## src/rtl/div_req_ctrl.sv

```systemverilog
// Request/response front end for an iterative divider: captures one request,
// resolves divide-by-zero and signed overflow locally, otherwise launches the divider.
module div_req_ctrl #(
    parameter int unsigned PARALLELISM = 32
) (
    input  logic                   clk,
    input  logic                   rst_n,

    input  logic                   req_valid,
    output logic                   req_ready,
    input  logic [1:0]             req_op,
    input  logic [3:0]             req_tag,
    input  logic [PARALLELISM-1:0] req_a,
    input  logic [PARALLELISM-1:0] req_b,

    output logic                   div_valid,
    output logic                   div_usigned,
    output logic [PARALLELISM-1:0] div_dividend,
    output logic [PARALLELISM-1:0] div_divisor,
    input  logic [PARALLELISM-1:0] div_quotient,
    input  logic [PARALLELISM-1:0] div_reminder,
    input  logic                   div_res_ready,

    output logic                   rsp_valid,
    input  logic                   rsp_ready,
    output logic [PARALLELISM-1:0] rsp_data,
    output logic [3:0]             rsp_tag,
    output logic                   rsp_special
);

    localparam int unsigned W = PARALLELISM;
    localparam logic [W-1:0] INT_MIN = {1'b1, {(W-1){1'b0}}};

    typedef enum logic [1:0] {
        ST_IDLE,
        ST_LAUNCH,
        ST_WAIT,
        ST_RESP
    } state_t;

    state_t         state_q, state_d;
    logic [1:0]     op_q, op_d;
    logic [3:0]     tag_q, tag_d;
    logic [W-1:0]   a_q, a_d;
    logic [W-1:0]   b_q, b_d;
    logic [W-1:0]   rsp_data_q, rsp_data_d;
    logic           rsp_special_q, rsp_special_d;

    logic           b_zero;
    logic           signed_ovf;

    // Special cases are decided from the live request so the response is ready one cycle later.
    assign b_zero     = (req_b == '0);
    assign signed_ovf = !req_op[0] && (req_a == INT_MIN) && (req_b == '1);

    always_comb begin
        state_d       = state_q;
        op_d          = op_q;
        tag_d         = tag_q;
        a_d           = a_q;
        b_d           = b_q;
        rsp_data_d    = rsp_data_q;
        rsp_special_d = rsp_special_q;

        case (state_q)
            ST_IDLE: begin
                if (req_valid) begin
                    op_d  = req_op;
                    tag_d = req_tag;
                    a_d   = req_a;
                    b_d   = req_b;
                    if (b_zero) begin
                        rsp_data_d    = req_op[1] ? req_a : '1;
                        rsp_special_d = 1'b1;
                        state_d       = ST_RESP;
                    end else if (signed_ovf) begin
                        rsp_data_d    = req_op[1] ? '0 : req_a;
                        rsp_special_d = 1'b1;
                        state_d       = ST_RESP;
                    end else begin
                        state_d = ST_LAUNCH;
                    end
                end
            end
            ST_LAUNCH: begin
                state_d = ST_WAIT;
            end
            ST_WAIT: begin
                if (div_res_ready) begin
                    rsp_data_d    = op_q[1] ? div_reminder : div_quotient;
                    rsp_special_d = 1'b0;
                    state_d       = ST_RESP;
                end
            end
            ST_RESP: begin
                if (rsp_ready) begin
                    state_d = ST_IDLE;
                end
            end
            default: begin
                state_d = ST_IDLE;
            end
        endcase
    end

    always_ff @(posedge clk) begin
        if (!rst_n) begin
            state_q       <= ST_IDLE;
            op_q          <= '0;
            tag_q         <= '0;
            a_q           <= '0;
            b_q           <= '0;
            rsp_data_q    <= '0;
            rsp_special_q <= 1'b0;
        end else begin
            state_q       <= state_d;
            op_q          <= op_d;
            tag_q         <= tag_d;
            a_q           <= a_d;
            b_q           <= b_d;
            rsp_data_q    <= rsp_data_d;
            rsp_special_q <= rsp_special_d;
        end
    end

    assign req_ready    = (state_q == ST_IDLE);
    assign div_valid    = (state_q == ST_LAUNCH);
    assign rsp_valid    = (state_q == ST_RESP);
    assign div_usigned  = op_q[0];
    assign div_dividend = a_q;
    assign div_divisor  = b_q;
    assign rsp_data     = rsp_data_q;
    assign rsp_tag      = tag_q;
    assign rsp_special  = rsp_special_q;

endmodule
```

## config.mk

```make
export PLATFORM = ihp-sg13g2
export DESIGN_NAME = div_req_ctrl
export DESIGN_NICKNAME = d
export VERILOG_FILES = /design/src/rtl/div_req_ctrl.sv
export SDC_FILE = /design/constraint.sdc
export NUM_CORES = 1
export LEC_CHECK = 0
export BUFFER_PORTS_ARGS = -buffer_cell sg13g2_buf_4
export CAP_MARGIN = 10
export CORE_ASPECT_RATIO = 0.9
export CORE_UTILIZATION = 42
export DETAILED_ROUTE_END_ITERATION = 8
export HOLD_SLACK_MARGIN = 0.1
export PLACE_DENSITY = 0.7
export SLEW_MARGIN = 0
export SYNTH_ARGS = -nofsm -noshare
export SYNTH_HDL_FRONTEND = slang
export SYNTH_SLANG_ARGS = --single-unit
```

## constraint.sdc

```tcl
create_clock -name clk -period 1.5 [get_ports clk]
set_input_delay 0.075 -clock clk [delete_from_list [all_inputs] [get_ports clk]]
set_output_delay 0.075 -clock clk [all_outputs]
set_load 0.01 [all_outputs]
```

==> impl_metrics.env, run 1 <==
export IMPL_core_um2=24500
export IMPL_portBuffers=243
export IMPL_yosysTopAreaCell="dfrbpq_1"
export IMPL_min_period_ns=1.42
export IMPL_min_delay_start="req_a[27]"
export IMPL_r2r_start="op_q[1]"
export IMPL_drv_fanout=1
export IMPL_wl_metal4_um=831
export IMPL_dpl_cell_count=1060
export IMPL_grt_ovfl_total=0
export IMPL_crit_chain="buf_2, mux2_1, dlygate4sd3_1, nand2_1, a221oi_1"
export IMPL_worstPathMaxFanout=8
export IMPL_area_growth_pct=71.9
export IMPL_num_nets_final=1355
export IMPL_rsz0062_at_grt="no"
export IMPL_vias=6630
export IMPL_yosys_warnings=1
export IMPL_drc=0
export IMPL_grt_pass1_vias=7016
export IMPL_numCtsBuffers=17
export IMPL_ios=244
export IMPL_final_max_slew_violation_count=0
export IMPL_hold_end="div_dividend[27]"
export IMPL_finClkSkew_ns=0.00416
export IMPL_startpoint_type="flip-flop"
export IMPL_clock_sinks=105
export IMPL_grtUsageTotal=0.120
export IMPL_clk_pin_slew_worst_paths_ns=0.03
export IMPL_crit_family="buffers and inverters"
export IMPL_min_period_over_period=0.946
export IMPL_antenna_found_initial=0
export IMPL_reg2reg_depth=5
export IMPL_ir_drop_mv=15.2
export IMPL_hp_class="primary input to flip-flop"
export IMPL_synth_cell_types=27
export IMPL_synthTopCellsByCount="dfrbpq_1 (105), a21oi_1 (95), nand2_1 (86), buf_1 (55), inv_1 (54)"
export IMPL_fmax_mhz=704
export IMPL_power_density_nw_per_um2=437
export IMPL_tritoncts="built"
export IMPL_dr_wl_metal3_mm=14.7
export IMPL_synth_top_flop_cell="dfrbpq_1"
export IMPL_top_layer_used="Metal4"
export IMPL_cp_num_buf_inv=2
export IMPL_worstReg2RegEnd="rsp_data[23]"
export IMPL_finalNonFillerCells=1221
export IMPL_grt_pass1_wl_mm=50.2
export IMPL_grt_max_degree=17
export IMPL_die_y_um=185
export IMPL_ys_seq_area_frac=0.489
export IMPL_netlist_instances=681
export IMPL_worst_slack_ns=0.0805
export IMPL_cts_max_level=4
export IMPL_vias_per_cell=5.43
export IMPL_critPathArrivalTime_ns=1.58
export IMPL_place_congestion=0.590
export IMPL_setup_tns_ns=0
export IMPL_ff2ff_setup_slack_ns=0.08
export IMPL_drtPass1Iterations=5
export IMPL_rows=39
export IMPL_dieArea_um2=37300
export IMPL_wl_metal2_mm=17.7
export IMPL_wl_per_cell_um=27.2
export IMPL_worst_pin_slew_ns=0.269
export IMPL_report_final_hold_viol_count=0
export IMPL_crit_type="flip-flop to flip-flop"
export IMPL_crit_slowest_cell="dlygate4sd3_1"
export IMPL_violations="fanout limit"
export IMPL_cts_path_max_buffers=2
export IMPL_wirelength_mm=33.2
export IMPL_drive_above_1_share=0.230
export IMPL_drt_initial_drc_count=410
export IMPL_power_mw=7.89
export IMPL_cp_end_kind="flip-flop"
export IMPL_whs_path_depth=5
export IMPL_synth_seq_cells=105
export IMPL_nWellTaps=0
export IMPL_dp_slack_ns=-0.0679
export IMPL_synth_area_um2=10500
export IMPL_drv_cap=0
export IMPL_syn_area_per_cell_um2=15.4
export IMPL_die_x_um=202
export IMPL_antennaDiodeCount=0
export IMPL_hpwl_mm=25.3
export IMPL_setup_viol=0
export IMPL_start_util=0.429
export IMPL_antenna_left=0
export IMPL_p_leak_nw=568
export IMPL_synthTopCellsByArea="dfrbpq_1 (49%), a21oi_1 (8.2%), nand2_1 (5.9%), mux2_1 (5.5%), a221oi_1 (4.6%)"
export IMPL_yosysMostFrequentCell="dfrbpq_1"
export IMPL_status="finished, violations left"
export IMPL_critPathMaxStageDelay_ns=0.38
export IMPL_root_buffer="buf_8"
export IMPL_slew_headroom=0.893
export IMPL_clock_latency_ns=0.30
export IMPL_cp_required_ns=1.66
export IMPL_synth_top_area_share=0.489
export IMPL_fin_util=0.738
==> final cells by class <==
type / instances / area (µm²)
multi-input cells: 454 / 4510
tie cells: 105 / 762
clock inverters: 7 / 38.1
flip-flops and latches: 105 / 5150
inverters: 54 / 294
repair buffers: 479 / 6560
fillers: 1124 / 6420
clock buffers: 17 / 749
==> routing by layer <==
layer   GRT usage  vias to the layer above
Metal2      0.308                     3045
Metal4    0.00269                        0
Metal5          0                        -
Metal1          -                     3446
Metal3      0.184                      139
==> through the flow <==
stage / hold slack [ns] / instance area, µm²
after floorplan: 0.161 / 11300
after global placement: 0.245 / 15000
after detailed placement: 0.246 / 15000
after CTS: 0.100 / 18000
after global routing: 0.106 / 18100
final: 0.103 / 18100
==> how the worst max path moves through the flow <==
stage | startpoint | cells after the start | to | slack (ns)
after floorplan | req_a[18] | 9 | rsp_data[28] | 0.28
after global placement | req_a[18] | 8 | rsp_data[18] | -0.02
after detailed placement | req_a[18] | 8 | rsp_data[15] | -0.07
after CTS | state_q[1] | 8 | rsp_special | 0.03
after global routing | state_q[1] | 5 | req_ready | 0.0009
final | op_q[1] | 5 | rsp_data[23] | 0.08
==> worst reg2reg max path, stage by stage, from the launching register on <==
cell and delay, ns:
dfrbpq_1 0.34, buf_2 0.22, mux2_1 0.12, dlygate4sd3_1 0.38
nand2_1 0.08, a221oi_1 0.14
==> report_power, final <==
group,internal [mW],switching (mW)
Combinational,0.773,0.585
Sequential,4.03,0.0738
Clock,1.61,0.819
Total,6.41,1.48
==> cells by family after synthesis <==
logic type      Yosys count  synth area share
simple gates            239             0.193
buf+inv                 121            0.0815
mux                      32            0.0552
flops                   105             0.489
other cells               1          0.000691
compound gates          183             0.180
==> registers in the layout, summed over array words and instances (netlist names) <==
| name | flops |
|---|---|
| div_dividend | 32 |
| div_divisor | 32 |
| op_q | 2 |
| rsp_data | 32 |
| rsp_special | 1 |
| rsp_tag | 4 |
| state_q | 2 |
==> repair_timing <==
action	4_1_cts	5_1_grt
hold buffers	136	0
setup buffers	0	1
resized for setup	0	6
hold endpoints to repair	102	0
setup endpoints to repair	0	10
==> layout by cell type (no fill, tap or decap), types with 11 or more instances in the layout <==
master / synthesis / routed
nand3_1: 52 / 52
mux2_1: 32 / 32
dfrbpq_1: 105 / 104
a221oi_1: 33 / 33
nor4_1: 12 / 11
tiehi: 1 / 105
dlygate4sd3_1: 0 / 136
a21oi_1: 95 / 95
o21ai_1: 23 / 23
nor2_1: 45 / 45
buf_1: 55 / 82
buf_4: 2 / 253
inv_1: 54 / 61
a22oi_1: 32 / 32
buf_16: 0 / 16
nand2_1: 86 / 86
nand2b_1: 14 / 14
Power figures use the tool's default switching activity.
==> run 2, diff against run 1 <==
Settings changed: CORE_UTILIZATION 42 to 48, PLACE_DENSITY 0.7 to 0.78.
==> run 2 against run 1 <==
Effect of this change: the run ends with fanout limit, setup timing unresolved; routed wire length increased by 12%; sequential share of layout area is 0.057 points higher; clock power barely moved; first-iteration DRC count is 24% higher; non-clock buffer count shrank 11; die area shrank 10%; power rose by 0.96%; global-route usage grew 2.8 points; clock skew up 0.0029 ns; sequential power about the same; combinational power grew 4%; largest cell class unchanged; highest routed layer is now Metal5.
==> impl_metrics.env, run 2 (synthesis results as in run 1) <==
export IMPL_crit_chain="dlygate4sd3_1, buf_4, nor4_2, nand2_2, nor4_2, nand3_1, and2_2, buf_8, a221oi_1"
export IMPL_drtPass1Iterations=5
export IMPL_antenna_found_initial=0
export IMPL_status="finished, violations left"
export IMPL_hpwl_mm=26.5
export IMPL_worst_slack_ns=-0.0174
export IMPL_hp_class="primary input to flip-flop"
export IMPL_cts_path_max_buffers=2
export IMPL_finalNonFillerCells=1210
export IMPL_cp_required_ns=1.63
export IMPL_final_cell_mix="buf_4 (248), dlygate4sd3_1 (126), tiehi (105), dfrbpq_1 (104), a21oi_1 (94)"
export IMPL_clk_pin_slew_worst_paths_ns=0.03
export IMPL_grt_max_degree=17
export IMPL_wirelength_mm=37.3
export IMPL_grt_pass1_vias=7154
export IMPL_min_period_over_period=1.01
export IMPL_worstPathMaxFanout=6
export IMPL_num_nets_final=1344
export IMPL_slew_headroom=0.901
export IMPL_p_leak_nw=395
export IMPL_grtUsageTotal=0.147
export IMPL_vias_per_cell=5.96
export IMPL_clock_latency_ns=0.31
export IMPL_dpl_cell_count=1054
export IMPL_violations="fanout limit, setup timing"
export IMPL_cts_max_level=4
export IMPL_cp_num_buf_inv=3
export IMPL_crit_family="simple AND/OR/NAND/NOR gates"
export IMPL_reg2reg_depth=7
export IMPL_drv_fanout=1
export IMPL_crit_type="primary input to flip-flop"
export IMPL_cp_end_kind="flip-flop"
export IMPL_r2r_start="state_q[1]"
export IMPL_setup_viol=1
export IMPL_ff2ff_setup_slack_ns=0.04
export IMPL_grt_pass1_wl_mm=55.1
export IMPL_ios=244
export IMPL_drive_above_1_share=0.245
export IMPL_numCtsBuffers=17
export IMPL_grt_ovfl_total=0
export IMPL_worstReg2RegEnd="rsp_data[27]"
export IMPL_root_buffer="buf_8"
export IMPL_cp_num_cells=9
export IMPL_fmax_mhz=659
export IMPL_crit_slowest_cell="dlygate4sd3_1"
export IMPL_seq_area_um2=5150
export IMPL_critPathArrivalTime_ns=1.65
export IMPL_crit_top_cell="nor4_2"
export IMPL_finClkSkew_ns=0.00702
export IMPL_antennaDiodeCount=0
export IMPL_setup_tns_ns=-0.0174
export IMPL_antenna_left=0
export IMPL_fillCellCount=689
export IMPL_core_um2=21200
export IMPL_startpoint_type="primary input"
export IMPL_nWellTaps=0
export IMPL_rsz0062_at_grt="yes"
export IMPL_rows=36
export IMPL_ir_drop_mv=11.7
export IMPL_endpoint="rsp_data[27]"
export IMPL_dieArea_um2=33500
export IMPL_critPathMaxStageDelay_ns=0.37
export IMPL_portBuffers=243
export IMPL_power_density_nw_per_um2=442
export IMPL_drv_cap=0
export IMPL_drt_initial_drc_count=508
export IMPL_multiInputGateArea_um2=4560
export IMPL_design_area_um2=18000
export IMPL_report_final_hold_viol_count=0
export IMPL_min_period_ns=1.52
export IMPL_final_max_slew_violation_count=0
export IMPL_die_x_um=191
export IMPL_crit_start="req_a[9]"
export IMPL_wl_per_cell_um=30.9
export IMPL_area_growth_pct=71.5
export IMPL_die_y_um=175
export IMPL_start_util=0.497
export IMPL_final_common_cell="buf_4"
export IMPL_drc=0
export IMPL_worst_pin_slew_ns=0.249
export IMPL_place_congestion=0.552
export IMPL_vias=7214
export IMPL_dpl_cell_area_um2=15000
export IMPL_clock_sinks=105
export IMPL_tritoncts="built"
-- run 2: changes by cell type in the layout (fill, tap and decap cells not counted), moves of 5 or more --
cell | before | now
buf_4 | 253 | 248
dlygate4sd3_1 | 136 | 126
buf_8 | 1 | 6
dlygate4sd2_1 | 0 | 5
buf_2 | 8 | 13
buf_1 | 82 | 71
-- run 2: area by class of cell --
type | instances | area share
Timing Repair Buffer | 468 | 0.360
Clock inverter | 7 | 0.00211
Clock buffer | 17 | 0.0416
Sequential cell | 105 | 0.285
Tie cell | 105 | 0.0423
Multi-Input combinational cell | 454 | 0.253
Inverter | 54 | 0.0163
-- run 2: how the worst min path moves through the flow --
stage / start / slack (ns) / to / depth (start not counted)
floorplan: rsp_ready / 0.16 / state_q[1] / 1
global placement: rst_n / 0.24 / rsp_special / 2
detailed placement: rst_n / 0.24 / rsp_special / 2
CTS: div_reminder[6] / 0.10 / rsp_data[6] / 4
global route: div_reminder[6] / 0.12 / rsp_data[6] / 4
finish: req_a[31] / 0.10 / div_dividend[31] / 5
-- run 2: power by group --
group | internal, mW | switching [mW]
logic | 0.780 | 0.630
clock network | 1.61 | 0.836
registers | 4.03 | 0.0788
total | 6.42 | 1.55
-- run 2: through the flow --
stage                     hold slack [ns]  power (mW)  setup slack (ns)   util
after floorplan                     0.161        4.60             0.284      -
after global placement              0.240        5.20           -0.0122  0.709
after detailed placement            0.241        5.24           -0.0750  0.709
after CTS                           0.100        7.92           0.00524  0.846
after global routing                0.121        8.20           -0.0324  0.852
final                               0.102        7.96           -0.0174  0.852
-- run 2: layer usage --
metal | global-route usage | vias to the layer above | wire [µm]
Metal5 | 0 | - | 27
Metal4 | 0.0163 | 8 | 2890
Metal3 | 0.209 | 404 | 15100
Metal2 | 0.386 | 3376 | 19300
Metal1 | - | 3426 | -
-- run 2: repair_timing --
item / CTS / global route
hold endpoints to repair: 98 / 1
resized for setup: 0 / 29
endpoints found under the setup margin: 0 / 34
hold buffers: 129 / 2
setup buffers: 0 / 6
-- run 2: tightest hold or removal path: cells and delay by family --
| kind | cells | cell delay [ns] |
|---|---|---|
| buf+inv | 2 | 0.15 |
| simple gates | 2 | 0.09 |
| compound gates | 1 | 0.05 |
==> run 3, diff against run 2 <==
Settings changed: CORE_UTILIZATION 48 to 51, PLACE_DENSITY 0.78 to 0.82, SKIP_CTS_REPAIR_TIMING from default to 1.
==> run 3 against run 2 <==
Effect of this change: the run ends with fanout limit unresolved; register-to-register slack gained 0.03 ns; sequential power hardly changed; flip-flop and latch count did not move; first-iteration DRC count grew 17%; worst hold slack got worse by 0.013 ns; die area shrank 4.8%; largest cell class unchanged.
==> impl_metrics.env, run 3 (synthesis results as in run 1) <==
export IMPL_drt_initial_drc_count=596
export IMPL_core_um2=19900
export IMPL_worst_pin_slew_ns=0.296
export IMPL_num_nets_final=1331
export IMPL_wl_per_cell_um=30.7
export IMPL_fillCellCount=567
export IMPL_clock_sinks=105
export IMPL_hp_class="primary input to flip-flop"
export IMPL_power_density_nw_per_um2=448
export IMPL_antennaDiodeCount=0
export IMPL_seq_area_um2=5140
export IMPL_wirelength_mm=36.8
export IMPL_grt_metal3_usage=0.199
export IMPL_grt_ovfl_total=0
export IMPL_setup_viol=0
export IMPL_min_period_ns=1.43
export IMPL_grtUsageTotal=0.128
export IMPL_violations="fanout limit"
export IMPL_drv_cap=0
export IMPL_grt_use_metal2=0.320
export IMPL_drtPass1Iterations=5
export IMPL_nWellTaps=0
export IMPL_rows=35
export IMPL_reg2reg_depth=5
export IMPL_antenna_left=0
export IMPL_start_util=0.527
export IMPL_vias=7320
export IMPL_clock_latency_ns=0.31
export IMPL_cp_num_buf_inv=2
export IMPL_crit_family="buffers and inverters"
export IMPL_tritoncts="built"
export IMPL_critPathArrivalTime_ns=1.58
export IMPL_crit_chain="buf_1, mux2_1, dlygate4sd3_1, nand2_1, a221oi_1"
export IMPL_critPathMaxStageDelay_ns=0.38
export IMPL_antenna_found_initial=0
export IMPL_dieArea_um2=31900
export IMPL_die_x_um=186
export IMPL_drc=0
export IMPL_fmax_mhz=698
export IMPL_status="finished, violations left"
export IMPL_drv_fanout=1
export IMPL_vias_per_cell=6.12
export IMPL_slew_headroom=0.882
export IMPL_fin_util=0.888
export IMPL_cp_num_cells=5
export IMPL_numCtsBuffers=17
export IMPL_grt_pass1_wl_mm=46.1
export IMPL_cts_max_level=4
export IMPL_cp_end_kind="flip-flop"
export IMPL_cp_required_ns=1.65
export IMPL_crit_slowest_cell="dlygate4sd3_1"
export IMPL_worstPathMaxFanout=8
export IMPL_finClkSkew_ns=0.0146
export IMPL_multiInputGateArea_um2=4500
export IMPL_report_final_hold_viol_count=0
export IMPL_whs_path_depth=5
export IMPL_crit_type="flip-flop to flip-flop"
export IMPL_final_max_slew_violation_count=0
export IMPL_grt_pass1_vias=6575
export IMPL_dpl_cell_area_um2=15100
export IMPL_die_y_um=171
export IMPL_portBuffers=243
export IMPL_startpoint_type="flip-flop"
export IMPL_ios=244
export IMPL_grt_max_degree=17
export IMPL_drive_above_1_share=0.234
export IMPL_final_cell_mix="buf_4 (250), dlygate4sd3_1 (114), dfrbpq_1 (105), tiehi (105), a21oi_1 (95)"
export IMPL_root_buffer="buf_8"
export IMPL_hpwl_mm=26.3
export IMPL_place_congestion=0.561
export IMPL_final_common_cell="buf_4"
export IMPL_clk_pin_slew_worst_paths_ns=0.03
export IMPL_design_area_um2=17700
export IMPL_cts_path_max_buffers=2
export IMPL_ir_drop_mv=15.6
export IMPL_metal4_usage=0.00618
export IMPL_p_leak_nw=345
export IMPL_min_period_over_period=0.955
export IMPL_area_growth_pct=68.5
export IMPL_busiest_layer="Metal2"
run 3: cell types whose count changed in the layout (fill, tap and decap cells not counted), moves of 4 or more:
cell	change
dlygate4sd3_1	-12
buf_1	+8
dlygate4sd2_1	-5
buf_2	-4
run 3: worst min-delay path, stage by stage:
cell	delay [ns]
buf_4	0.06
inv_1	0.07
nor2_1	0.06
a21oi_1	0.05
nor2_1	0.04
run 3: routing by layer:
| layer | vias to the layer above | wire length, µm |
|---|---|---|
| Metal2 | 3408 | 18600 |
| Metal4 | 10 | 3440 |
| Metal3 | 503 | 14700 |
| Metal1 | 3399 | - |
| Metal5 | - | 26 |
run 3: final timing paths:
| kind | from | end | slack (ns) |
|---|---|---|---|
| setup / recovery | op_q[1] | rsp_data[27] | 0.07 |
| hold / removal | req_a[16] | div_dividend[16] | 0.09 |
| setup reg to reg | op_q[1] | rsp_data[27] | 0.07 |
| hold reg to reg | div_divisor[11] | div_divisor[11] | 0.30 |
run 3: where the power goes:
part,switching [mW],internal (mW)
Combinational,0.627,0.745
Clock,0.844,1.61
Sequential,0.0773,4.03
run 3: layout make-up:
cell class              instances  share of cell area
clock buffers                  17              0.0423
repair buffers                455               0.351
multi-input cells             454               0.254
inverters                      54              0.0166
tie cells                     105              0.0430
flip-flops and latches        105               0.291
clock inverters                 7             0.00215
run 3: stage by stage:
step / setup TNS [ns] / std cells / hold WS, ns / worst slack [ns] / total power, mW
floorplan: 0 / 785 / 0.161 / 0.284 / 4.60
global placement: -0.982 / 1058 / 0.241 / -0.0460 / 5.20
detailed placement: -1.93 / 1059 / 0.244 / -0.0968 / 5.24
CTS: 0 / 1083 / -0.0701 / 0.184 / 7.68
global route: -0.0464 / 1197 / 0.0743 / -0.0419 / 8.16
finish: 0 / 1197 / 0.0891 / 0.0680 / 7.93
